Note: the PDK is modified. The flow below ran on ASAP7 with modified .lib files, in which the cells' delays, pin capacitances and power were randomly rescaled. The results are therefore not those of the original ASAP7. The other PDK files (.lef, .gds, wire RC) are unchanged.

File: src/rtl/stream_demux_pkg.sv
// Shared types and helpers for the 1-to-N packet stream demultiplexer.
package stream_demux_pkg;

  typedef enum logic [1:0] {
    IDLE = 2'd0,
    FWD  = 2'd1,
    DROP = 2'd2
  } state_e;

  // Select width for a given channel count; never narrower than one bit.
  function automatic int sel_w(input int n_ch);
    return (n_ch > 1) ? $clog2(n_ch) : 1;
  endfunction

endpackage

File: src/rtl/demux_out_slot.sv
// One-entry valid/ready holding register for a single demux output channel.
module demux_out_slot #(
  parameter int W = 9
) (
  input  logic         clk,
  input  logic         rst,
  input  logic         load,
  input  logic [W-1:0] load_data,
  input  logic         out_ready,
  output logic         out_valid,
  output logic [W-1:0] out_data
);

  logic         valid_r;
  logic [W-1:0] data_r;

  // Load has priority over drain so load+drain in one cycle keeps full rate.
  always_ff @(posedge clk) begin
    if (rst) begin
      valid_r <= 1'b0;
      data_r  <= '0;
    end else if (load) begin
      valid_r <= 1'b1;
      data_r  <= load_data;
    end else if (valid_r && out_ready) begin
      valid_r <= 1'b0;
    end else begin
      valid_r <= valid_r;
    end
  end

  assign out_valid = valid_r;
  assign out_data  = data_r;

endmodule

File: src/rtl/stream_demux_1_n.sv
// Packet demultiplexer: routes each packet to the channel named on its first
// beat, discards packets addressed beyond N_CH and counts them.
module stream_demux_1_n
  import stream_demux_pkg::*;
#(
  parameter int N_CH  = 4,
  parameter int DW    = 8,
  parameter int CNT_W = 16
) (
  input  logic                     clk,
  input  logic                     rst,
  input  logic                     in_valid,
  output logic                     in_ready,
  input  logic [DW-1:0]            in_data,
  input  logic [sel_w(N_CH)-1:0]   in_sel,
  input  logic                     in_last,
  output logic [N_CH-1:0]          out_valid,
  input  logic [N_CH-1:0]          out_ready,
  output logic [N_CH*DW-1:0]       out_data,
  output logic [N_CH-1:0]          out_last,
  output logic [CNT_W-1:0]         drop_cnt
);

  localparam int SEL_W = sel_w(N_CH);
  localparam int PAD_W = 2 ** SEL_W;
  localparam logic [SEL_W:0] N_CH_L = (SEL_W + 1)'(N_CH);

  state_e             state_r;
  logic [SEL_W-1:0]   tgt_r;
  logic [CNT_W-1:0]   drop_cnt_r;

  logic [SEL_W-1:0]   chan_s;
  logic               sel_ok_s;
  logic [PAD_W-1:0]   free_pad_s;
  logic               accept_s;
  logic               fwd_s;
  logic [N_CH-1:0]    load_s;

  // Readiness depends only on registered slot state, out_ready and in_sel.
  always_comb begin
    chan_s     = (state_r == FWD) ? tgt_r : in_sel;
    sel_ok_s   = ({1'b0, in_sel} < N_CH_L);
    free_pad_s = PAD_W'(~out_valid | out_ready);
    if (rst) begin
      in_ready = 1'b0;
    end else begin
      case (state_r)
        IDLE:    in_ready = sel_ok_s ? free_pad_s[chan_s] : 1'b1;
        FWD:     in_ready = free_pad_s[chan_s];
        DROP:    in_ready = 1'b1;
        default: in_ready = 1'b0;
      endcase
    end
    accept_s = in_valid && in_ready;
    fwd_s    = accept_s && ((state_r == FWD) || ((state_r == IDLE) && sel_ok_s));
    for (int k = 0; k < N_CH; k++) begin
      load_s[k] = fwd_s && (chan_s == SEL_W'(k));
    end
  end

  // Packet-level state, locked target and saturating drop counter.
  always_ff @(posedge clk) begin
    if (rst) begin
      state_r    <= IDLE;
      tgt_r      <= '0;
      drop_cnt_r <= '0;
    end else begin
      case (state_r)
        IDLE: begin
          if (accept_s && sel_ok_s) begin
            tgt_r   <= in_sel;
            state_r <= in_last ? IDLE : FWD;
          end else if (accept_s) begin
            state_r <= in_last ? IDLE : DROP;
            if (drop_cnt_r != {CNT_W{1'b1}}) begin
              drop_cnt_r <= drop_cnt_r + CNT_W'(1);
            end else begin
              drop_cnt_r <= drop_cnt_r;
            end
          end else begin
            state_r <= IDLE;
          end
        end
        FWD, DROP: begin
          if (accept_s && in_last) begin
            state_r <= IDLE;
          end else begin
            state_r <= state_r;
          end
        end
        default: state_r <= IDLE;
      endcase
    end
  end

  assign drop_cnt = drop_cnt_r;

  for (genvar k = 0; k < N_CH; k++) begin : g_slot
    logic [DW:0] slot_data_s;

    demux_out_slot #(.W(DW + 1)) u_slot (
      .clk       (clk),
      .rst       (rst),
      .load      (load_s[k]),
      .load_data ({in_last, in_data}),
      .out_ready (out_ready[k]),
      .out_valid (out_valid[k]),
      .out_data  (slot_data_s)
    );

    assign out_data[k*DW +: DW] = slot_data_s[DW-1:0];
    assign out_last[k]          = slot_data_s[DW];
  end

endmodule

File: config.mk
export PLATFORM = asap7
export DESIGN_NAME = stream_demux_1_n
export DESIGN_NICKNAME = d
export VERILOG_FILES = /design/src/rtl/stream_demux_pkg.sv /design/src/rtl/demux_out_slot.sv /design/src/rtl/stream_demux_1_n.sv
export SDC_FILE = /design/constraint.sdc
export NUM_CORES = 1
export LEC_CHECK = 0
export BC_NLDM_LIB_FILES = /design/modified/asap7sc7p5t_AO_RVT_FF_nldm_211120.lib /design/modified/asap7sc7p5t_INVBUF_RVT_FF_nldm_220122.lib /design/modified/asap7sc7p5t_OA_RVT_FF_nldm_211120.lib /design/modified/asap7sc7p5t_SIMPLE_RVT_FF_nldm_211120.lib /design/modified/asap7sc7p5t_SEQ_RVT_FF_nldm_220123.lib
export BUFFER_PORTS_ARGS = -buffer_cell BUFx3_ASAP7_75t_R
export CORE_ASPECT_RATIO = 1.2
export CORE_MARGIN = 3
export CORE_UTILIZATION = 42
export CORNER = BC
export DETAILED_ROUTE_END_ITERATION = 6
export HOLD_SLACK_MARGIN = 8.0
export PLACE_DENSITY_LB_ADDON = 0.2
export SLEW_MARGIN = 20
export SYNTH_ARGS = -nofsm -noshare
export SYNTH_HDL_FRONTEND = slang
export SYNTH_SLANG_ARGS = --single-unit
File: constraint.sdc
# times in ps, capacitances in fF
create_clock -name clk -period 311 [get_ports clk]
set_input_delay 46.65 -clock clk [delete_from_list [all_inputs] [get_ports clk]]
set_output_delay 46.65 -clock clk [all_outputs]
set_load 2 [all_outputs]
File: asap7_excerpts/config.mk
# From asap7/config.mk (excerpt)
# The design's config.mk overrides what is set with ?=.
export DONT_USE_CELLS          = *x1p*_ASAP7* *xp*_ASAP7*
export DONT_USE_CELLS          += SDF* ICG*
export IO_PLACER_H             ?= M4
export IO_PLACER_V             ?= M5
export MIN_ROUTING_LAYER       ?= M2
export MIN_CLK_ROUTING_LAYER   ?= M4
export MAX_ROUTING_LAYER       ?= M7
File: asap7_excerpts/tech.lef
# From asap7/lef/asap7_tech_1x_201209.lef (excerpt)
LAYER M2
  TYPE ROUTING ;
  DIRECTION HORIZONTAL ;
  WIDTH 0.018 ;
  PITCH 0.045 0.036 ;
END M2
LAYER M3
  TYPE ROUTING ;
  DIRECTION VERTICAL ;
  PITCH 0.036 ;
  WIDTH 0.018 ;
END M3
LAYER M4
  TYPE ROUTING ;
  DIRECTION HORIZONTAL ;
  PITCH 0.048 ;
  WIDTH 0.024 ;
END M4
LAYER M5
  TYPE ROUTING ;
  DIRECTION VERTICAL ;
  PITCH 0.048 ;
  WIDTH 0.024 ;
END M5
LAYER M6
  TYPE ROUTING ;
  DIRECTION HORIZONTAL ;
  PITCH 0.064 ;
  WIDTH 0.032 ;
END M6
LAYER M7
  TYPE ROUTING ;
  DIRECTION VERTICAL ;
  PITCH 0.064 ;
  WIDTH 0.032 ;
  TYPE ROUTING ;
  DIRECTION VERTICAL ;
END M7
# From asap7/lef/asap7sc7p5t_28_R_1x_220121a.lef (excerpt)
SITE asap7sc7p5t
  CLASS CORE ;
  SIZE 0.054 BY 0.270 ;
END asap7sc7p5t
File: asap7_excerpts/setRC.tcl
# From asap7/setRC.tcl (excerpt)
# kohm/um and fF/um, for estimates until the routed wires are extracted.
set_layer_rc -layer M2 -resistance 4.62311E-02 -capacitance 1.84542E-01
set_layer_rc -layer M3 -resistance 3.63251E-02 -capacitance 1.53955E-01
set_layer_rc -layer M4 -resistance 2.03083E-02 -capacitance 1.89434E-01
set_layer_rc -layer M5 -resistance 1.93005E-02 -capacitance 1.71593E-01
set_layer_rc -layer M6 -resistance 1.18619E-02 -capacitance 1.76146E-01
set_layer_rc -layer M7 -resistance 1.25311E-02 -capacitance 1.47030E-01
set_wire_rc -signal -resistance 3.23151E-02 -capacitance 1.73323E-01
set_wire_rc -clock -resistance 5.13971E-02 -capacitance 1.44549E-01
File: asap7_excerpts/modified/cells.lib
/* Modified .lib (not the original ASAP7 values) */
/* An excerpt, not the whole library; the values are the modified ones that the flow read. It holds,
   for a selection of cell families, the type with the most total area after synthesis of the first
   run. Some cells of the worst setup path after layout of the first run are included. Delay tables
   are given for some arcs of that path, cut to the rows and columns near its slews and loads. Where
   several tables fit an arc's edges, the slowest sets its delay; tables that set no delay on this
   path are left out. The other tables are samples, cut to their first index points. Units and
   nominal conditions, the same in each file, are given once. Everything else is left out. */
/* /design/modified/asap7sc7p5t_AO_RVT_FF_nldm_211120.lib (modified) */
library (asap7sc7p5t_AO_RVT_FF_nldm_211120) {
  delay_model : table_lookup;
  capacitive_load_unit (1,ff);
  leakage_power_unit : "1pW";
  time_unit : "1ps";
  voltage_unit : "1V";
  input_threshold_pct_fall : 50;
  input_threshold_pct_rise : 50;
  nom_voltage : 0.77;
  output_threshold_pct_fall : 50;
  output_threshold_pct_rise : 50;
  slew_lower_threshold_pct_fall : 10;
  slew_lower_threshold_pct_rise : 10;
  slew_upper_threshold_pct_fall : 90;
  slew_upper_threshold_pct_rise : 90;
  lu_table_template (delay_template_7x7_x1) {
    variable_1 : input_net_transition;
    variable_2 : total_output_net_capacitance;
  }
  power_lut_template (power_template_7x7_x1) {
    variable_1 : input_transition_time;
    variable_2 : total_output_net_capacitance;
  }
  cell (AO21x1_ASAP7_75t_R) {
    area : 0.08748;
    leakage_power () {
      value : 69.7128;
    }
    pin (Y) {
      direction : output;
      function : "(A1 * A2) + (B)";
      internal_power () {
        related_pin : "B";
        when : "(!A1 * !A2)";
        rise_power (power_template_7x7_x1) {
          index_1 ("5, 10");
          index_2 ("0.72, 1.44, 2.88");
          values ( \
            "0.0747378, 0.0782538, 0.081303", \
            "0.0711492, 0.0740424, 0.0771984" \
          );
        }
      }
    }
    pin (A1) {
      direction : input;
      capacitance : 0.558007;
    }
    pin (A2) {
      direction : input;
      capacitance : 0.570756;
    }
    pin (B) {
      direction : input;
      capacitance : 0.571017;
    }
  }
  cell (AO32x1_ASAP7_75t_R) {
    area : 0.11664;
    pin (Y) {
      direction : output;
      function : "(A1 * A2 * A3) + (B1 * B2)";
      timing () {
        related_pin : "B2";
        timing_sense : positive_unate;
        timing_type : combinational;
        when : "(A1 * A2 * !A3 * B1)";
        cell_fall (delay_template_7x7_x1) {
          index_1 ("5, 10, 20");
          index_2 ("5.76, 11.52");
          values ( \
            "25.7416, 35.8014", \
            "26.7927, 36.8593", \
            "29.1148, 39.1766" \
          );
        }
      }
    }
    pin (A1) {
      direction : input;
      capacitance : 0.50034;
    }
    pin (A2) {
      direction : input;
      capacitance : 0.422763;
    }
    pin (A3) {
      direction : input;
      capacitance : 0.465703;
    }
    pin (B1) {
      direction : input;
      capacitance : 0.437318;
    }
    pin (B2) {
      direction : input;
      capacitance : 0.39878;
    }
  }
}
/* /design/modified/asap7sc7p5t_INVBUF_RVT_FF_nldm_220122.lib (modified) */
library (asap7sc7p5t_INVBUF_RVT_FF_nldm_211120) {
  lu_table_template (delay_template_7x7_x1) {
    variable_1 : input_net_transition;
    variable_2 : total_output_net_capacitance;
  }
  cell (BUFx2_ASAP7_75t_R) {
    area : 0.0729;
    leakage_power () {
      value : 92.1973;
    }
    pin (Y) {
      direction : output;
      function : "A";
    }
    pin (A) {
      direction : input;
      capacitance : 0.461634;
    }
  }
  cell (BUFx3_ASAP7_75t_R) {
    area : 0.08748;
    pin (Y) {
      direction : output;
      function : "A";
      timing () {
        related_pin : "A";
        timing_sense : positive_unate;
        timing_type : combinational;
        cell_rise (delay_template_7x7_x1) {
          index_1 ("10, 20");
          index_2 ("1.44, 2.88");
          values ( \
            "14.0467, 15.812", \
            "16.9333, 18.7197" \
          );
        }
      }
    }
    pin (A) {
      direction : input;
      capacitance : 0.55481;
    }
  }
  cell (INVx1_ASAP7_75t_R) {
    area : 0.04374;
    leakage_power () {
      value : 29.0284;
    }
    pin (Y) {
      direction : output;
      function : "!A";
      timing () {
        related_pin : "A";
        timing_sense : negative_unate;
        timing_type : combinational;
        cell_rise (delay_template_7x7_x1) {
          index_1 ("5, 10, 20");
          index_2 ("0.72, 1.44, 2.88");
          values ( \
            "6.28063, 8.66876, 13.3451", \
            "8.06795, 10.7023, 15.3576", \
            "10.5973, 14.0966, 19.6106" \
          );
        }
      }
    }
    pin (A) {
      direction : input;
      capacitance : 0.711065;
    }
  }
}
/* /design/modified/asap7sc7p5t_OA_RVT_FF_nldm_211120.lib (modified) */
library (asap7sc7p5t_OA_RVT_FF_nldm_211120) {
  lu_table_template (delay_template_7x7_x1) {
    variable_1 : input_net_transition;
    variable_2 : total_output_net_capacitance;
  }
  cell (OA211x2_ASAP7_75t_R) {
    area : 0.11664;
    leakage_power () {
      value : 124.153;
    }
    pin (Y) {
      direction : output;
      function : "(A1 * B * C) + (A2 * B * C)";
      timing () {
        related_pin : "A1";
        timing_sense : positive_unate;
        timing_type : combinational;
        cell_rise (delay_template_7x7_x1) {
          index_1 ("5, 10, 20");
          index_2 ("1.44, 2.88, 5.76");
          values ( \
            "18.1975, 20.9089, 25.3871", \
            "19.532, 22.1534, 26.6532", \
            "22.1014, 24.7865, 29.2693" \
          );
        }
      }
    }
    pin (A1) {
      direction : input;
      capacitance : 0.589871;
    }
    pin (A2) {
      direction : input;
      capacitance : 0.621757;
    }
    pin (B) {
      direction : input;
      capacitance : 0.476349;
    }
    pin (C) {
      direction : input;
      capacitance : 0.487514;
    }
  }
}
/* /design/modified/asap7sc7p5t_SIMPLE_RVT_FF_nldm_211120.lib (modified) */
library (asap7sc7p5t_SIMPLE_RVT_FF_nldm_250407) {
  lu_table_template (delay_template_7x7) {
    variable_1 : input_net_transition;
    variable_2 : total_output_net_capacitance;
  }
  power_lut_template (power_template_7x7) {
    variable_1 : input_transition_time;
    variable_2 : total_output_net_capacitance;
  }
  cell (AND3x1_ASAP7_75t_R) {
    area : 0.08748;
    cell_leakage_power : 59.9685;
    leakage_power () {
      value : 59.9685;
    }
    pin (Y) {
      direction : output;
      function : "(A * B * C)";
    }
    pin (A) {
      direction : input;
      capacitance : 0.54879;
    }
    pin (B) {
      direction : input;
      capacitance : 0.514455;
    }
    pin (C) {
      direction : input;
      capacitance : 0.54215;
    }
  }
  cell (AND5x1_ASAP7_75t_R) {
    area : 0.11664;
    pin (Y) {
      direction : output;
      function : "(A * B * C * D * E)";
      timing () {
        related_pin : "D";
        timing_sense : positive_unate;
        timing_type : combinational;
        cell_rise (delay_template_7x7) {
          index_1 ("10, 20, 40");
          index_2 ("5.76, 11.52, 23.04");
          values ( \
            "44.5564, 60.8081, 91.9014", \
            "45.9068, 62.1379, 93.2331", \
            "48.0685, 64.3547, 95.4549" \
          );
        }
      }
    }
    pin (A) {
      direction : input;
      capacitance : 0.475256;
    }
    pin (B) {
      direction : input;
      capacitance : 0.437673;
    }
    pin (C) {
      direction : input;
      capacitance : 0.436486;
    }
    pin (D) {
      direction : input;
      capacitance : 0.436215;
    }
    pin (E) {
      direction : input;
      capacitance : 0.47074;
    }
  }
  cell (NAND2x1_ASAP7_75t_R) {
    area : 0.08748;
    cell_leakage_power : 76.6739;
    leakage_power () {
      value : 76.6739;
    }
    pin (Y) {
      direction : output;
      function : "(!A) + (!B)";
      timing () {
        related_pin : "B";
        timing_sense : negative_unate;
        timing_type : combinational;
        cell_rise (delay_template_7x7) {
          index_1 ("10, 20, 40");
          index_2 ("1.44, 2.88, 5.76");
          values ( \
            "10.313, 14.4458, 22.4947", \
            "13.3536, 17.9554, 26.0191", \
            "17.6696, 23.7109, 33.162" \
          );
        }
      }
    }
    pin (A) {
      direction : input;
      capacitance : 0.992662;
    }
    pin (B) {
      direction : input;
      capacitance : 0.994106;
    }
  }
  cell (NOR2x1_ASAP7_75t_R) {
    area : 0.08748;
    cell_leakage_power : 30.2761;
    leakage_power () {
      value : 30.2761;
    }
    pin (Y) {
      direction : output;
      function : "(!A * !B)";
      internal_power () {
        related_pin : "B";
        rise_power (power_template_7x7) {
          index_1 ("5, 10");
          index_2 ("0.72, 1.44, 2.88");
          values ( \
            "0.378805, 0.387559, 0.3946", \
            "0.369072, 0.376332, 0.385899" \
          );
        }
      }
    }
    pin (A) {
      direction : input;
      capacitance : 1.12212;
    }
    pin (B) {
      direction : input;
      capacitance : 1.13732;
    }
  }
  cell (NOR2x2_ASAP7_75t_R) {
    area : 0.1458;
    pin (Y) {
      direction : output;
      function : "(!A * !B)";
      timing () {
        related_pin : "A";
        timing_sense : negative_unate;
        timing_type : combinational;
        cell_fall (delay_template_7x7) {
          index_1 ("40, 80, 160");
          index_2 ("1.44, 2.88, 5.76");
          values ( \
            "9.64425, 11.7659, 15.279", \
            "12.5556, 15.2962, 19.919", \
            "16.5684, 20.0839, 26.1026" \
          );
        }
      }
    }
    pin (A) {
      direction : input;
      capacitance : 2.17156;
    }
    pin (B) {
      direction : input;
      capacitance : 2.29338;
    }
  }
  cell (OR3x1_ASAP7_75t_R) {
    area : 0.08748;
    cell_leakage_power : 55.3331;
    leakage_power () {
      value : 55.3331;
    }
    pin (Y) {
      direction : output;
      function : "(A) + (B) + (C)";
      timing () {
        related_pin : "A";
        timing_sense : positive_unate;
        timing_type : combinational;
        cell_rise (delay_template_7x7) {
          index_1 ("5, 10");
          index_2 ("0.72, 1.44, 2.88");
          values ( \
            "6.59045, 7.96363, 10.5374", \
            "7.51885, 8.89376, 11.4725" \
          );
        }
      }
    }
    pin (A) {
      direction : input;
      capacitance : 0.522956;
    }
    pin (B) {
      direction : input;
      capacitance : 0.49055;
    }
    pin (C) {
      direction : input;
      capacitance : 0.517014;
    }
  }
  cell (TIELOx1_ASAP7_75t_R) {
    area : 0.04374;
    cell_leakage_power : 1.3226;
    leakage_power () {
      value : 1.3226;
    }
    pin (L) {
      direction : output;
      function : "0";
    }
  }
}
/* /design/modified/asap7sc7p5t_SEQ_RVT_FF_nldm_220123.lib (modified) */
library (asap7sc7p5t_SEQ_RVT_FF_nldm_220123) {
  lu_table_template (delay_template_7x7) {
    variable_1 : input_net_transition;
    variable_2 : total_output_net_capacitance;
  }
  power_lut_template (passive_power_template_7x1) {
    variable_1 : input_transition_time;
  }
  cell (DFFHQNx1_ASAP7_75t_R) {
    area : 0.2916;
    leakage_power () {
      value : 138.642;
    }
    pin (QN) {
      direction : output;
      function : "IQN";
      timing () {
        related_pin : "CLK";
        timing_sense : non_unate;
        timing_type : rising_edge;
        cell_rise (delay_template_7x7) {
          index_1 ("20, 40, 80");
          index_2 ("2.88, 5.76, 11.52");
          values ( \
            "49.4709, 59.1361, 76.0505", \
            "53.4035, 63.0676, 79.9818", \
            "58.5178, 68.1833, 85.0867" \
          );
        }
      }
    }
    pin (CLK) {
      direction : input;
      capacitance : 0.52201;
      internal_power () {
        when : "(!D * !QN)";
        fall_power (passive_power_template_7x1) {
          index_1 ("5, 10");
          values ( \
            "0.70074, 0.695084" \
          );
        }
      }
    }
    pin (D) {
      direction : input;
      capacitance : 0.62135;
    }
    ff (IQN,IQNN) {
      clocked_on : "CLK";
      next_state : "!D";
    }
  }
}
(results with the modified .lib)
== After elaboration in Yosys (flattened, before gate mapping) ==
Cells that the tools add are included.
Word-level totals
  bits in registers: 44
  output and inout port bits: 57
  logic and storage cells: 57
  input bits: 18
Operators by class
  mux-type cells: 17
  reductions and logical operators: 21
  bitwise operators: 2
  $lt $le $gt $ge: 1
  eq/ne operators: 6
Operators with widths (number)
  $mux 1: 12
  $logic_and 1x1->1: 11
  $reduce_bool 2->1: 4
  $eq 2x2->1 const B: 3
  $eq 2x1->1 const B: 2
  $logic_not 2->1: 2
  $mux 2: 2
  $not 4->4: 1
  $or 4x4->4: 1
  $pmux 2 s2: 1
  $reduce_or 2->1: 2
  $lt 2x3->1 const B: 1
  $bmux 1 s2: 1
  $ne 2x2->1 const B: 1
  $pmux 1 s2: 1
  $reduce_and 2->1: 1
  $logic_or 1x1->1: 1

== Logic depth before layout (Yosys ltp) ==
Gate-level depths: netlist of the first run.
  depth in word-level cells: 10
  mapped depth: 8
  depth with buffers taken out: 6

== By module ==
Synthesis of the first run repeated with hierarchy kept, for this count alone.
Unflattened totals
  cell total of the unflattened synthesis: 263
  area, all modules: 31.551 um^2
Modules (own cells, without submodules)
  demux_out_slot: area an instance 6.488 um^2, instances 4, cells an instance 52
  stream_demux_1_n: area an instance 5.599 um^2, instances 1, cells an instance 55

== Worst setup path after synthesis of the first run ==
No wires, ideal clock.
  kind: input -> register
  start point: in rst
  end point: reg g_slot[3].u_slot.data_r[8]
  path slack: 116.6 ps
  data arrival time: 178.6 ps
  stages: 7
  path through: BUFx3 -> INVx1 -> AND2x2 -> AND5x2 -> BUFx6f -> AND3x1 -> AO21x2
On the way
  longest elaborated chain between the ends: 4
Ends and longest elaborated chain
  start: declaration: line stream_demux_1_n.sv:11  | input logic rst,
  $mux 1: line stream_demux_1_n.sv:44  | if (rst) begin
  $logic_and 1x1->1: line stream_demux_1_n.sv:54  | accept_s = in_valid && in_ready;
  $logic_and 1x1->1: line stream_demux_1_n.sv:55  | fwd_s = accept_s && ((state_r == FWD) || ((state_r == IDLE) && sel_ok_s));
  $logic_and 1x1->1: line stream_demux_1_n.sv:57  | load_s[k] = fwd_s && (chan_s == SEL_W'(k));
  end signal: assignment: line demux_out_slot.sv:24  | data_r <= load_data;
  end: declaration: line demux_out_slot.sv:15  | logic [W-1:0] data_r;
Parallel ways exist; a longest one is shown, timed or not.
A chain may end at the register's enable or synchronous reset.

== Final worst setup path of the first run ==
  start point: reg state_r[0]
  end point: out in_ready
On the way
  longest elaborated chain between the ends: 6
  elaborated cells between the ends (all ways): 9
  those cells by class: eq/ne: 2; mux: 5; reduce/logical: 2
Ends and longest elaborated chain
  start: declaration: line stream_demux_1_n.sv:28  | state_e state_r;
  start signal: assignment: line stream_demux_1_n.sv:72  | state_r <= in_last ? IDLE : FWD;
  start signal: assignment: line stream_demux_1_n.sv:74  | state_r <= in_last ? IDLE : DROP;
  start signal: assignment: line stream_demux_1_n.sv:88  | state_r <= state_r;
  $eq 2x1->1: line stream_demux_1_n.sv:41, stream_demux_1_n.sv:47
  $mux 2: line stream_demux_1_n.sv:41  | chan_s = (state_r == FWD) ? tgt_r : in_sel;
  $bmux 1 s2: line stream_demux_1_n.sv:48, stream_demux_1_n.sv:49
  $mux 1 (implied by the code): line stream_demux_1_n.sv:48, stream_demux_1_n.sv:49
  $pmux 1 s2 *: line stream_demux_1_n.sv:47  | case (state_r)
  $mux 1 *: line stream_demux_1_n.sv:44
  end: declaration: line stream_demux_1_n.sv:13  | output logic in_ready,
Mark *: on every way between the ends. The rest lies on a longest branch, timed or not. The select of a mux whose other input is x is not followed.

== The excerpt's cells in the synthesized netlist of the first run ==
Instances and area
  DFFHQNx1: number 43, total area 12.539 um^2
  AO21x1: number 38, total area 3.324 um^2
  NOR2x1: number 31, total area 2.712 um^2
  INVx1: number 55, total area 2.406 um^2
  AND3x1: number 27, total area 2.362 um^2
  BUFx2: number 27, total area 1.968 um^2
  OR3x1: number 13, total area 1.137 um^2
  NAND2x1: number 9, total area 0.787 um^2
  AO32x1: number 2, total area 0.233 um^2
  OA211x2: number 2, total area 0.233 um^2
  BUFx3: number 2, total area 0.175 um^2
  NOR2x2: number 1, total area 0.146 um^2
  AND5x1: number 1, total area 0.117 um^2
  TIELOx1: number 1, total area 0.044 um^2
  types not in the excerpt (8): number 25, total area 2.814 um^2
  total: number 277, total area 30.997 um^2

== Slew, load and delay along the final worst setup path of the first run ==
Loads are pin plus wire capacitance. Wire resistance can move a delay away from a plain table lookup.
Start of the path
  kind: register -> output
  launch clock arrival: 41.2 ps
Arcs
  DFFHQNx1: timing arc CLK -> QN, edges rise -> rise, input wire delay 0.0 ps, slew at the input 30.0 ps, load 7.84 fF, arc delay 66.7 ps, arrival at the output 107.9 ps
  NOR2x2: timing arc A -> Y, edges rise -> fall, input wire delay 1.0 ps, slew at the input 58.9 ps, load 0.89 fF, arc delay 10.1 ps, arrival at the output 119.0 ps
  AO32x1: timing arc B2 -> Y, edges fall -> fall, input wire delay 0.0 ps, slew at the input 11.0 ps, load 8.10 fF, arc delay 30.0 ps, arrival at the output 149.0 ps
  NAND2x1: timing arc B -> Y, edges fall -> rise, input wire delay 1.2 ps, slew at the input 35.4 ps, load 1.56 fF, arc delay 17.1 ps, arrival at the output 167.2 ps
  AND5x1: timing arc D -> Y, edges rise -> rise, input wire delay 0.2 ps, slew at the input 19.6 ps, load 0.67 fF, arc delay 31.5 ps, arrival at the output 198.9 ps
  BUFx3: timing arc A -> Y, edges rise -> rise, input wire delay 0.1 ps, slew at the input 13.1 ps, load 2.47 fF, arc delay 16.1 ps, arrival at the output 215.0 ps
At the end point
  data arrival time: 215.4 ps
  required time: 264.4 ps
  path slack: 49.0 ps

(results with the modified .lib)
==> results of run 1 <==
worst max-delay path, cell delays in order, from the launching register on:
cell and delay, ps:
DFFHQNx1 67, NOR2x2 10, AO32x1 30, NAND2x1 17, AND5x1 32, BUFx3 16
sequential cells by signal, indices dropped and copies added, names as in the netlist:
signal / count
g_slot.u_slot.out_valid: 4
state_r: 1
tgt_r: 2
g_slot.u_slot.out_data: 36
logic make-up (layout without fill, tap and decap cells):
| kind of cell | after synthesis | after routing | synth area share |
|---|---|---|---|
| AO/OA/AOI/OAI | 48 | 48 | 0.1435 |
| flip-flops | 43 | 43 | 0.4045 |
| other | 1 | 16 | 0.001411 |
| buffers and inverters | 88 | 124 | 0.1656 |
| AND/OR/NAND/NOR | 97 | 97 | 0.2850 |
Yosys cell counts:
master / number / area (µm²)
AOI21x1: 3 / 0.3499
BUFx6f: 4 / 0.5832
BUFx3: 2 / 0.1750
AND5x2: 1 / 0.2916
OA21x2: 1 / 0.1021
TIELOx1: 1 / 0.04374
INVx1: 55 / 2.406
AND4x2: 2 / 0.2333
AND3x1: 27 / 2.362
NOR2x1: 31 / 2.712
DFFHQNx1: 43 / 12.54
AO21x1: 38 / 3.324
AND2x2: 10 / 0.8748
NAND2x1: 9 / 0.7873
NOR2x2: 1 / 0.1458
AO21x2: 2 / 0.2041
OR2x2: 2 / 0.1750
OR3x1: 13 / 1.137
AO32x1: 2 / 0.2333
OA211x2: 2 / 0.2333
BUFx2: 27 / 1.968
AND5x1: 1 / 0.1166
worst paths after layout:
check | endpoint | startpoint | slack [ps]
worst max-delay path | in_ready | state_r[0]$_SDFFE_PP0P_ | 49
worst min-delay path | g_slot[1].u_slot.out_data[7]$_SDFFE_PP0P_ | in_data[7] | 10
worst max register to register | g_slot[2].u_slot.out_valid$_SDFFE_PP0P_ | state_r[0]$_SDFFE_PP0P_ | 56
worst min register to register | g_slot[0].u_slot.out_valid$_SDFFE_PP0P_ | g_slot[0].u_slot.out_valid$_SDFFE_PP0P_ | 43
final cells by class:
cell class,count,area [µm²],share of cell area
clock buffers,6,0.4520,0.01230
clock inverters,2,0.1458,0.003967
inverters,55,2.406,0.06545
multi-input cells,145,13.28,0.3614
flip-flops and latches,43,12.54,0.3411
well taps,66,1.925,0.05236
tie cells,16,0.6998,0.01904
repair buffers,61,5.307,0.1444
metrics by stage:
stage / std cells / setup WS (ps) / instance area [µm²]
after floorplan: 292 / 116.6 / 31.65
after global placement: 384 / 66.26 / 36.01
after detailed placement: 384 / 62.18 / 36.01
after CTS: 392 / 47.61 / 36.61
after global routing: 394 / 37.86 / 36.76
final: 394 / 48.96 / 36.76
metal layers:
metal	share of wire	wire length, µm	GRT usage
M5	0.073	54	0.01855
M7	0	0	0
M6	0	0	0
M2	0.35	256	0.07714
M3	0.45	330	0.07781
M4	0.13	99	0.03000
power groups by stage:
| stage | registers [mW] | clock network (mW) | logic [mW] |
|---|---|---|---|
| after floorplan | 0.221 | 0 | 0.0430 |
| after global placement | 0.222 | 0 | 0.0524 |
| after detailed placement | 0.222 | 0 | 0.0527 |
| after CTS | 0.214 | 0.0953 | 0.0528 |
| after global routing | 0.215 | 0.101 | 0.0568 |
| final | 0.214 | 0.0942 | 0.0528 |
repair_timing:
item | CTS | global route
hold buffers | 0 | 2
setup buffers | 0 | 0
hold endpoints to repair | 0 | 2
==> tab_implementation.tex, run 1 <==
\begin{tabular}{lr}
\hline
Metric & Value \\
\hline
\multicolumn{2}{l}{\textbf{Run status}} \\
Result of the run & finished, final reports clean \\
\multicolumn{2}{l}{\textbf{Floorplan}} \\
Core region area & 69.28 µm² \\
Die area & 213.3 µm² \\
Count of boundary I/O pins & 75 \\
Die Y & 15.41 µm \\
Die Width & 13.84 µm \\
Std-Cell Rows & 33 \\
Effective utilization at floorplan & 0.4474 \\
\multicolumn{2}{l}{\textbf{Clock tree}} \\
Maximum buffer depth of the clock tree & 2 \\
Clock latency on the worst-skew pair & 44 ps \\
Clock root buffer & BUFx2 \\
Post-cts repair resize count & 0 \\
\# clock sinks & 43 \\
Clock transition at the register clock pins on the worst setup and hold paths after CTS & 32 ps \\
TritonCTS clock tree & built \\
CTS Buf Count & 5 \\
Clock H-tree levels & 2 \\
\multicolumn{2}{l}{\textbf{STA}} \\
Total of endpoints with negative setup slack in the final report & 0 \\
Unrepaired setup endpoints after global routing & false \\
Final number of hold-violating endpoints & 0 \\
Worst rel slew slack & 0.5351 \\
Transition at the pin with the smallest max-transition slack & 148.8 ps \\
Shortest period the worst path allows & 262.0 ps \\
Max frequency & 3816 MHz \\
Final Max Slew Viols & 0 \\
Final Hold Slack & 10.38 ps \\
Share of the clock period used by the worst path after layout & 0.8426 \\
Sum of negative setup slack & 0 ps \\
Setup clock skew after layout & 5.166 ps \\
\multicolumn{2}{l}{\textbf{Routing}} \\
Number of DRC markers after the initial detailed-route iteration & 54 \\
Drt wl/cell & 1.876 µm \\
Final antenna-violating net count & 0 \\
Vias after detailed routing & 2,181 \\
Initial DRT Pass Iterations & 4 \\
Average via count per standard cell & 5.536 \\
Residual DRC count & 0 \\
Total routed wirelength & 739 µm \\
\multicolumn{2}{l}{\textbf{Worst setup path}} \\
Crit path DAT & 215 ps \\
Worst setup SP type & flip-flop \\
Highest net fanout along the worst path & 11 \\
Required arrival time at the worst endpoint & 264 ps \\
Logic depth of the worst register-to-register path & 6 \\
Type of the worst setup path & flip-flop to output port \\
Capturing element type of the critical path & output port \\
\multicolumn{2}{l}{\textbf{Cells and area}} \\
Relative area change from synthesis to final layout & 18.58\% \\
Fraction of layout instances using a drive strength above 1 & 0.2744 \\
Util after Layout & 0.5305 \\
Commonest non-fill, non-tap cell in the layout & BUFx3 \\
Number of nets in the final layout & 345 \\
Antenna Diode Count & 0 \\
Total of fill cells in the finished design & 418 \\
Most used cells in the layout excluding fill and tap cells & BUFx3 (60), INVx1 (55), DFFHQNx1 (43) \\
\multicolumn{2}{l}{\textbf{Synth}} \\
Number of distinct library cells after synthesis & 22 \\
Cell count after synthesis & 277 \\
Synthesis-stage register bit count & 43 \\
Part of the Yosys area used for sequential elements & 0.4045 \\
Cell Area, Synth & 31.00 µm² \\
Synthesized area per cell & 0.1119 µm² \\
Warnings from Yosys & 1 \\
\multicolumn{2}{l}{\textbf{Worst hold path}} \\
Hold Crit Class & primary input to flip-flop \\
Hold Path Cell Cnt & 2 \\
\multicolumn{2}{l}{\textbf{Global routing}} \\
Maximum number of pins on one net before global-route repair & 42 \\
Global-route wire length before repair & 1112 µm \\
Number of global-route vias before repair & 1,998 \\
Overall Global Routing Usage & 0.04138 \\
Final global-route overflow total & 0 \\
\multicolumn{2}{l}{\textbf{Power and ir drop}} \\
Part of the power in the clock network & 0.261 \\
Overall power after layout & 361.0 µW \\
Switching power summed over all nets & 108.8 µW \\
Internal & 252.2 µW \\
Fraction of power consumed by combinational cells & 0.146 \\
Leakage power & 21.99 nW \\
Worst-case vdd ir drop & 2.385 mV \\
Power Density & 9821 mW/mm² \\
Switching fraction of total power & 0.3014 \\
Relative contribution of sequential cells to total power & 0.593 \\
\multicolumn{2}{l}{\textbf{Placed design}} \\
Placer congestion estimate & 0.4969 \\
Detailed placer's ending HPWL & 606.6 µm \\
Port Buf Inserts & 58 \\
\multicolumn{2}{l}{\textbf{Job}} \\
Max-capacitance violation count & 0 \\
\hline
\end{tabular}
Power figures use the tool's default switching activity.
==> run 2: changes to the inputs <==
--- a/config.mk
+++ b/config.mk
@@ -5,6 +5,7 @@
 export SDC_FILE = /design/constraint.sdc
 export NUM_CORES = 1
 export LEC_CHECK = 0
+export ABC_AREA = 1
 export BC_NLDM_LIB_FILES = /design/modified/asap7sc7p5t_AO_RVT_FF_nldm_211120.lib /design/modified/asap7sc7p5t_INVBUF_RVT_FF_nldm_220122.lib /design/modified/asap7sc7p5t_OA_RVT_FF_nldm_211120.lib /design/modified/asap7sc7p5t_SIMPLE_RVT_FF_nldm_211120.lib /design/modified/asap7sc7p5t_SEQ_RVT_FF_nldm_220123.lib
 export BUFFER_PORTS_ARGS = -buffer_cell BUFx3_ASAP7_75t_R
 export CORE_ASPECT_RATIO = 1.2
==> constraint.sdc (replaced) <==
# times in ps, capacitances in fF
create_clock -name clk -period 270 [get_ports clk]
set_input_delay 40.5 -clock clk [delete_from_list [all_inputs] [get_ports clk]]
set_output_delay 40.5 -clock clk [all_outputs]
set_load 2 [all_outputs]
(results with the modified .lib)
==> run 2 against run 1 <==
Critical path type unchanged; largest power group unchanged; utilization shrank 2.5 points; area after synthesis is 29% higher; largest cell class unchanged; clock power rose by 58%; sequential power is 14% higher; count of clock-buffer cells in the layout is 1 higher.
==> tab_implementation.tex, run 2 <==
\begin{tabular}{lr}
\hline
Metric & Value \\
\hline
\multicolumn{2}{l}{\textbf{Run status}} \\
Result of the run & finished, final reports clean (unchanged) \\
\multicolumn{2}{l}{\textbf{Synth}} \\
Synthesis-stage register bit count & 43 (unchanged) \\
Share of flip-flops with an asynchronous set or reset after synthesis & 0 (unchanged) \\
Most used flip-flop cell after synthesis & DFFHQNx1 (unchanged) \\
Library cell occupying the most area in the post-synthesis netlist & DFFHQNx1 (unchanged) \\
Part of the Yosys area used for sequential elements & 0.3132 (was 0.4045) \\
List of most frequent post-synthesis cells & INVx1 (60), AOI21x1 (45), DFFHQNx1 (43) (was INVx1 (55), DFFHQNx1 (43), AO21x1 (38)) \\
Synthesized area per cell & 0.1330 µm² (was 0.1119 µm²) \\
Number of distinct library cells after synthesis & 20 (was 22) \\
Most repeated cell in the gate-level netlist after synthesis & INVx1 (unchanged) \\
Share of the synthesized area in the top cell type & 0.3132 (was 0.4045) \\
Cell count after synthesis & 301 (was 277) \\
Top cells by area in the synthesized netlist & DFFHQNx1 (31\%), AO31x2 (23\%), AOI21x1 (13\%) (was DFFHQNx1 (40\%), AO21x1 (11\%), NOR2x1 (8.7\%)) \\
Cell Area, Synth & 40.04 µm² (was 31.00 µm²) \\
Warnings from Yosys & 1 (unchanged) \\
\multicolumn{2}{l}{\textbf{STA}} \\
Worst rel slew slack & 0.5656 (was 0.5351) \\
Transition at the pin with the smallest max-transition slack & 139.0 ps (was 148.8 ps) \\
Sum of negative setup slack & 0 ps (unchanged) \\
Unrepaired setup endpoints after global routing & false (unchanged) \\
Final number of hold-violating endpoints & 0 (unchanged) \\
Max frequency & 4003 MHz \\
Final Max Slew Viols & 0 (unchanged) \\
Shortest period the worst path allows & 249.8 ps \\
Share of the clock period used by the worst path after layout & 0.9252 \\
Setup clock skew after layout & 3.663 ps (was 5.166 ps) \\
Total of endpoints with negative setup slack in the final report & 0 (unchanged) \\
\multicolumn{2}{l}{\textbf{Cells and area}} \\
Commonest non-fill, non-tap cell in the layout & BUFx3 (unchanged) \\
Util after Layout & 0.5059 (was 0.5305) \\
Total of fill cells in the finished design & 513 (was 418) \\
Number of nets in the final layout & 363 (was 345) \\
Most used cells in the layout excluding fill and tap cells & BUFx3 (66), INVx1 (60), AOI21x1 (45) (was BUFx3 (60), INVx1 (55), DFFHQNx1 (43)) \\
Max reg flops & 36 (unchanged) \\
Antenna Diode Count & 0 (unchanged) \\
Relative area change from synthesis to final layout & 14.82\% (was 18.58\%) \\
Fraction of layout instances using a drive strength above 1 & 0.3497 (was 0.2744) \\
\multicolumn{2}{l}{\textbf{Worst setup path}} \\
Slowest-stage cell, CP & DFFHQNx1 (unchanged) \\
Required arrival time at the worst endpoint & 230 ps (was 264 ps) \\
Worst setup SP type & flip-flop (unchanged) \\
Slowest Stage Delay on Critical Path & 77 ps (was 67 ps) \\
Highest net fanout along the worst path & 10 (was 11) \\
Type of the worst setup path & flip-flop to output port (unchanged) \\
Chain of cells forming the critical path & NOR2x1, AOI21x1, INVx3, NOR3x1, NOR3x1, BUFx3 (was NOR2x2, AO32x1, NAND2x1, AND5x1, BUFx3) \\
Capturing element type of the critical path & output port (unchanged) \\
Crit-path most repeated cell & NOR3x1 \\
Crit path DAT & 209 ps (was 215 ps) \\
\multicolumn{2}{l}{\textbf{Clock tree}} \\
Clock root buffer & BUFx2 (unchanged) \\
Maximum buffer depth of the clock tree & 2 (unchanged) \\
Post-CTS Setup Inserts & 0 (unchanged) \\
TritonCTS clock tree & built (unchanged) \\
Clock latency on the worst-skew pair & 43 ps (was 44 ps) \\
CTS Buf Count & 5 (unchanged) \\
Clock transition at the register clock pins on the worst setup and hold paths after CTS & 32 ps (about the same) \\
\# clock sinks & 43 (unchanged) \\
Clock H-tree levels & 2 (unchanged) \\
\multicolumn{2}{l}{\textbf{Global routing}} \\
Fraction of M2 tracks used by global routing & 0.08234 (was 0.07714) \\
Global-route wire length before repair & 1383 µm (was 1112 µm) \\
Maximum number of pins on one net before global-route repair & 44 (was 42) \\
Most Used Layer, Global Route & M2 (was M3) \\
Overall Global Routing Usage & 0.04385 (was 0.04138) \\
Final global-route overflow total & 0 (unchanged) \\
M3 Track Usage GR & 0.07938 (was 0.07781) \\
Number of global-route vias before repair & 2,474 (was 1,998) \\
GR Layer Usage M4 & 0.03556 (was 0.03000) \\
\multicolumn{2}{l}{\textbf{Routing}} \\
Final antenna-violating net count & 0 (unchanged) \\
Total routed wirelength & 923 µm (was 739 µm) \\
M2 wire length & 335 µm (was 256 µm) \\
Vias after detailed routing & 2,560 (was 2,181) \\
Drt wl/cell & 2.187 µm (was 1.876 µm) \\
Initial DRT Pass Iterations & 4 (unchanged) \\
Number of DRC markers after the initial detailed-route iteration & 34 (was 54) \\
Routed wl M3 & 407 µm (was 330 µm) \\
Residual DRC count & 0 (unchanged) \\
Average via count per standard cell & 6.066 (was 5.536) \\
M4 Wirelength & 123 µm (was 99 µm) \\
\multicolumn{2}{l}{\textbf{Floorplan}} \\
Die Y & 16.69 µm (was 15.41 µm) \\
Die area & 248.9 µm² (was 213.3 µm²) \\
Count of boundary I/O pins & 75 (unchanged) \\
Std-Cell Rows & 38 (was 33) \\
Die Width & 14.91 µm (was 13.84 µm) \\
Effective utilization at floorplan & 0.4406 (was 0.4474) \\
Core region area & 90.86 µm² (was 69.28 µm²) \\
\multicolumn{2}{l}{\textbf{Worst hold path}} \\
Hold Crit Class & primary input to flip-flop (unchanged) \\
\multicolumn{2}{l}{\textbf{Power and ir drop}} \\
Switching power summed over all nets & 154.8 µW (was 108.8 µW) \\
Worst-case vdd ir drop & 3.070 mV (was 2.385 mV) \\
Leakage power & 23.60 nW (was 21.99 nW) \\
Internal & 331.9 µW (was 252.2 µW) \\
Power Density & 10,590 mW/mm² (was 9821 mW/mm²) \\
Switching fraction of total power & 0.3181 (was 0.3014) \\
Relative contribution of sequential cells to total power & 0.504 (was 0.593) \\
Part of the power in the clock network & 0.306 (was 0.261) \\
Fraction of power consumed by combinational cells & 0.190 (was 0.146) \\
\multicolumn{2}{l}{\textbf{Placed design}} \\
Placer congestion estimate & 0.5296 (was 0.4969) \\
Detailed placer's ending HPWL & 720.4 µm (was 606.6 µm) \\
Port Buf Inserts & 58 (unchanged) \\
\multicolumn{2}{l}{\textbf{Job}} \\
Max-capacitance violation count & 0 (unchanged) \\
\hline
\end{tabular}
## run 2: changes by cell type after synthesis, sizes merged, moves of 4 or more
cell	change
AND2	-10
AND3	-27
AO21	-39
AO31	+39
AOI21	+42
BUF	+14
INV	+7
NAND2	-4
NOR2	-20
OR3	-12
OR4	+38
## run 2: final cells by class
type                            count  area (µm²)  area share
Multi-Input combinational cell    148       20.76      0.4516
Clock buffer                        7      0.9477     0.02062
Tap cell                           76       2.216     0.04821
Clock inverter                      1     0.05832    0.001269
Tie cell                           16      0.6998     0.01522
Timing Repair Buffer               69       5.992      0.1304
Sequential cell                    43       12.54      0.2728
Inverter                           62       2.756     0.05994
## run 2: cells by family after synthesis
logic type | Yosys count | share of synthesized area
flip-flops | 43 | 0.3132
buffers and inverters | 109 | 0.1672
other | 1 | 0.001092
AO/OA/AOI/OAI | 87 | 0.3678
AND/OR/NAND/NOR | 61 | 0.1508
## run 2: through the flow
step / setup slack (ps) / instance area [µm²] / hold slack, ps / cells / total power, mW
4_1_cts: 18.74 / 45.97 / 11.02 / 422 / 0.4911
6_report: 20.21 / 45.97 / 12.22 / 422 / 0.4867
3_3_place_gp: 28.67 / 44.75 / 42.21 / 411 / 0.3464
2_1_floorplan: 86.86 / 40.69 / 38.22 / 316 / 0.3335
3_5_place_dp: 26.11 / 44.75 / 42.48 / 411 / 0.3465
5_1_grt: 11.14 / 45.97 / 10.39 / 422 / 0.5021
## run 2: power groups by stage
stage	registers [mW]	logic [mW]	clock network, mW
after floorplan	0.252	0.0811	0
after global placement	0.254	0.0920	0
after detailed placement	0.254	0.0922	0
after CTS	0.245	0.0932	0.153
after global routing	0.246	0.0985	0.158
final	0.245	0.0926	0.149
## run 2: worst paths after layout
check / startpoint / to / slack [ps] / depth (start not counted)
min: out_ready[2] / g_slot[2].u_slot.out_valid$_SDFFE_PP0P_ / 12 / 4
min reg2reg: g_slot[3].u_slot.out_valid$_SDFFE_PP0P_ / g_slot[3].u_slot.out_valid$_SDFFE_PP0P_ / 43 / 2
max: state_r[0]$_SDFFE_PP0P_ / in_ready / 20 / 6
max reg2reg: state_r[0]$_SDFFE_PP0P_ / g_slot[0].u_slot.out_valid$_SDFFE_PP0P_ / 26 / 7
## run 2: routing by layer
metal,part of all wire,vias up
M1,-,1070
M2,0.36,1323
M3,0.44,120
M4,0.13,47
M5,0.062,0
M6,0,0
M7,0,-
## run 2: critical path, delay by kind of cell, from the launching register on
family	cells	cell delay (ps)
flops	1	77
simple gates	3	36
buf+inv	2	32
compound gates	1	20
## run 2: what timing repair did
action	4_1_cts	5_1_grt
gates resized for setup	0	0
hold buffers	3	0
endpoints found under the hold margin	3	0
==> run 3: changes to the inputs <==
--- a/config.mk
+++ b/config.mk
@@ -9,12 +9,13 @@
 export BC_NLDM_LIB_FILES = /design/modified/asap7sc7p5t_AO_RVT_FF_nldm_211120.lib /design/modified/asap7sc7p5t_INVBUF_RVT_FF_nldm_220122.lib /design/modified/asap7sc7p5t_OA_RVT_FF_nldm_211120.lib /design/modified/asap7sc7p5t_SIMPLE_RVT_FF_nldm_211120.lib /design/modified/asap7sc7p5t_SEQ_RVT_FF_nldm_220123.lib
 export BUFFER_PORTS_ARGS = -buffer_cell BUFx3_ASAP7_75t_R
 export CORE_ASPECT_RATIO = 1.2
-export CORE_MARGIN = 3
+export CORE_MARGIN = 1.5
 export CORE_UTILIZATION = 42
 export CORNER = BC
 export DETAILED_ROUTE_END_ITERATION = 6
 export HOLD_SLACK_MARGIN = 8.0
 export PLACE_DENSITY_LB_ADDON = 0.2
+export RECOVER_POWER = 25
 export SLEW_MARGIN = 20
 export SYNTH_ARGS = -nofsm -noshare
 export SYNTH_HDL_FRONTEND = slang
(results with the modified .lib)
==> run 3 against run 2 <==
Critical path depth unchanged; total power down 8.0%; sequential share of layout area grew 0.33 points; global-route usage increased by 1.7 points; setup slack got worse by 4.2 ps; register-to-register slack got worse by 3 ps; fmax is 1.7% lower; count of clock-buffer cells in the layout is 1 lower; cell count grew 0.71%; sequential power about the same; clock skew is 0.55 ps higher; highest routed layer unchanged.
==> tab_implementation.tex, run 3 (same netlist as run 2, synthesis figures left out) <==
\begin{tabular}{lr}
\hline
Metric & Value \\
\hline
\multicolumn{2}{l}{\textbf{Cells and area}} \\
Relative area change from synthesis to final layout & 13.44\% (was 14.82\%) \\
Most used cells in the layout excluding fill and tap cells & INVx1 (60), BUFx3 (48), AOI21x1 (45) (was BUFx3 (66), INVx1 (60), AOI21x1 (45)) \\
Total of fill cells in the finished design & 554 (was 513) \\
Sequential cell area & 12.54 µm² (unchanged) \\
Final cell count without fillers & 425 (was 422) \\
Fraction of layout instances using a drive strength above 1 & 0.3516 (was 0.3497) \\
Util after Layout & 0.4870 (was 0.5059) \\
Commonest non-fill, non-tap cell in the layout & INVx1 (was BUFx3) \\
Max reg flops & 36 (unchanged) \\
Antenna Diode Count & 0 (unchanged) \\
Area of combinational cells with multiple inputs & 20.76 µm² (unchanged) \\
Number of nets in the final layout & 364 (was 363) \\
\multicolumn{2}{l}{\textbf{Power and ir drop}} \\
Worst-case vdd ir drop & 2.927 mV (was 3.070 mV) \\
Power Density & 9863 mW/mm² (was 10,590 mW/mm²) \\
Overall power after layout & 447.9 µW (was 486.7 µW) \\
Leakage power & 22.49 nW (was 23.60 nW) \\
\multicolumn{2}{l}{\textbf{Floorplan}} \\
Die Y & 13.69 µm (was 16.69 µm) \\
Count of boundary I/O pins & 75 (unchanged) \\
Effective utilization at floorplan & 0.4293 (was 0.4406) \\
Std-Cell Rows & 39 (was 38) \\
Core region area & 93.25 µm² (was 90.86 µm²) \\
Die area & 163.1 µm² (was 248.9 µm²) \\
Die Width & 11.91 µm (was 14.91 µm) \\
\multicolumn{2}{l}{\textbf{Run status}} \\
Result of the run & finished, final reports clean (unchanged) \\
\multicolumn{2}{l}{\textbf{Placed design}} \\
Detailed placer's ending HPWL & 617.3 µm (was 720.4 µm) \\
Port Buf Inserts & 58 (unchanged) \\
Placer congestion estimate & 0.5577 (was 0.5296) \\
Number of placed cells counting well taps & 414 (was 411) \\
\multicolumn{2}{l}{\textbf{Routing}} \\
Drt wl/cell & 1.927 µm (was 2.187 µm) \\
Initial DRT Pass Iterations & 3 (was 4) \\
Average via count per standard cell & 6.064 (was 6.066) \\
Final antenna-violating net count & 0 (unchanged) \\
Residual DRC count & 0 (unchanged) \\
Vias after detailed routing & 2,577 (was 2,560) \\
Total routed wirelength & 819 µm (was 923 µm) \\
Number of DRC markers after the initial detailed-route iteration & 106 (was 34) \\
\multicolumn{2}{l}{\textbf{Global routing}} \\
Global-route wire length before repair & 1289 µm (was 1383 µm) \\
Number of global-route vias before repair & 2,563 (was 2,474) \\
Overall Global Routing Usage & 0.06119 (was 0.04385) \\
Final global-route overflow total & 0 (unchanged) \\
Maximum number of pins on one net before global-route repair & 44 (unchanged) \\
\multicolumn{2}{l}{\textbf{Clock tree}} \\
Clock root buffer & BUFx2 (unchanged) \\
Clock H-tree levels & 2 (unchanged) \\
Hold buffers post-CTS & 3 (unchanged) \\
Post-cts repair resize count & 0 (unchanged) \\
Clock latency on the worst-skew pair & 43 ps (about the same) \\
Maximum buffer depth of the clock tree & 2 (unchanged) \\
Post-CTS Setup Inserts & 0 (unchanged) \\
CTS Buf Count & 5 (unchanged) \\
TritonCTS clock tree & built (unchanged) \\
Clock transition at the register clock pins on the worst setup and hold paths after CTS & 33 ps (was 32 ps) \\
\# clock sinks & 43 (unchanged) \\
\multicolumn{2}{l}{\textbf{Worst setup path}} \\
Type of the worst setup path & flip-flop to output port (unchanged) \\
Highest net fanout along the worst path & 10 (unchanged) \\
Crit path DAT & 213 ps (was 209 ps) \\
FF-to-FF setup slack & 23 ps (was 26 ps) \\
Capturing element type of the critical path & output port (unchanged) \\
Worst R2R Start & state\_r[0]\$\_SDFFE\_PP0P\_ (unchanged) \\
First element of the critical path & state\_r[0]\$\_SDFFE\_PP0P\_ (unchanged) \\
Required arrival time at the worst endpoint & 230 ps (about the same) \\
Worst setup SP type & flip-flop (unchanged) \\
\multicolumn{2}{l}{\textbf{STA}} \\
Total of endpoints with negative setup slack in the final report & 0 (unchanged) \\
Sum of negative setup slack & 0 ps (unchanged) \\
Max frequency & 3937 MHz (was 4003 MHz) \\
Final number of hold-violating endpoints & 0 (unchanged) \\
Unrepaired setup endpoints after global routing & false (unchanged) \\
Worst rel slew slack & 0.5702 (was 0.5656) \\
Transition at the pin with the smallest max-transition slack & 137.5 ps (was 139.0 ps) \\
Setup clock skew after layout & 4.216 ps (was 3.663 ps) \\
Shortest period the worst path allows & 254.0 ps (was 249.8 ps) \\
Final Max Slew Viols & 0 (unchanged) \\
Share of the clock period used by the worst path after layout & 0.9407 (was 0.9252) \\
\multicolumn{2}{l}{\textbf{Worst hold path}} \\
Hold Crit Class & primary input to flip-flop (unchanged) \\
HP Start & out\_ready[2] (unchanged) \\
\multicolumn{2}{l}{\textbf{Job}} \\
Max-capacitance violation count & 0 (unchanged) \\
\hline
\end{tabular}
## run 3: path summary, 6_finish.rpt
| check | end | cells after the start |
|---|---|---|
| min reg2reg | g_slot[3].u_slot.out_valid$_SDFFE_PP0P_ | 2 |
| max reg2reg | g_slot[3].u_slot.out_valid$_SDFFE_PP0P_ | 7 |
| min | g_slot[2].u_slot.out_valid$_SDFFE_PP0P_ | 4 |
| max | in_ready | 6 |
## run 3: area by class of cell
| type | instances | area share |
|---|---|---|
| Timing Repair Buffer | 70 | 0.1274 |
| Multi-Input combinational cell | 148 | 0.4571 |
| Tie cell | 16 | 0.01541 |
| Sequential cell | 43 | 0.2761 |
| Tap cell | 78 | 0.05008 |
| Clock inverter | 2 | 0.003210 |
| Clock buffer | 6 | 0.009952 |
| Inverter | 62 | 0.06067 |
## run 3: worst max-delay path, stage by stage (launching register included)
cell and delay, ps:
DFFHQNx1 78, NOR2x1 15, AOI21x1 20, INVx3 15, NOR3x1 10, NOR3x1 12, BUFx3 17
## run 3: power by group
group / switching, mW / internal (mW)
logic: 0.0670 / 0.0247
registers: 0.00627 / 0.239
clock network: 0.0829 / 0.0279
total: 0.156 / 0.292
## run 3: per-layer routing
| metal | wire [µm] | part of all wire | vias to the layer above | global-route usage |
|---|---|---|---|---|
| M7 | 0 | 0 | - | 0 |
| M6 | 0 | 0 | 0 | 0 |
| M5 | 40 | 0.049 | 0 | 0.02500 |
| M4 | 61 | 0.074 | 40 | 0.01925 |
| M3 | 376 | 0.46 | 138 | 0.1144 |
| M2 | 341 | 0.42 | 1327 | 0.1415 |
| M1 | - | - | 1072 | - |
## run 3: through the flow
stage	hold WS, ps	worst slack (ps)	cell area [µm²]
2_1_floorplan	38.22	86.86	40.69
3_3_place_gp	43.08	29.02	44.89
3_5_place_dp	43.22	23.08	44.89
4_1_cts	11.41	16.40	45.71
5_1_grt	10.55	7.540	45.42
6_report	11.15	16.02	45.42
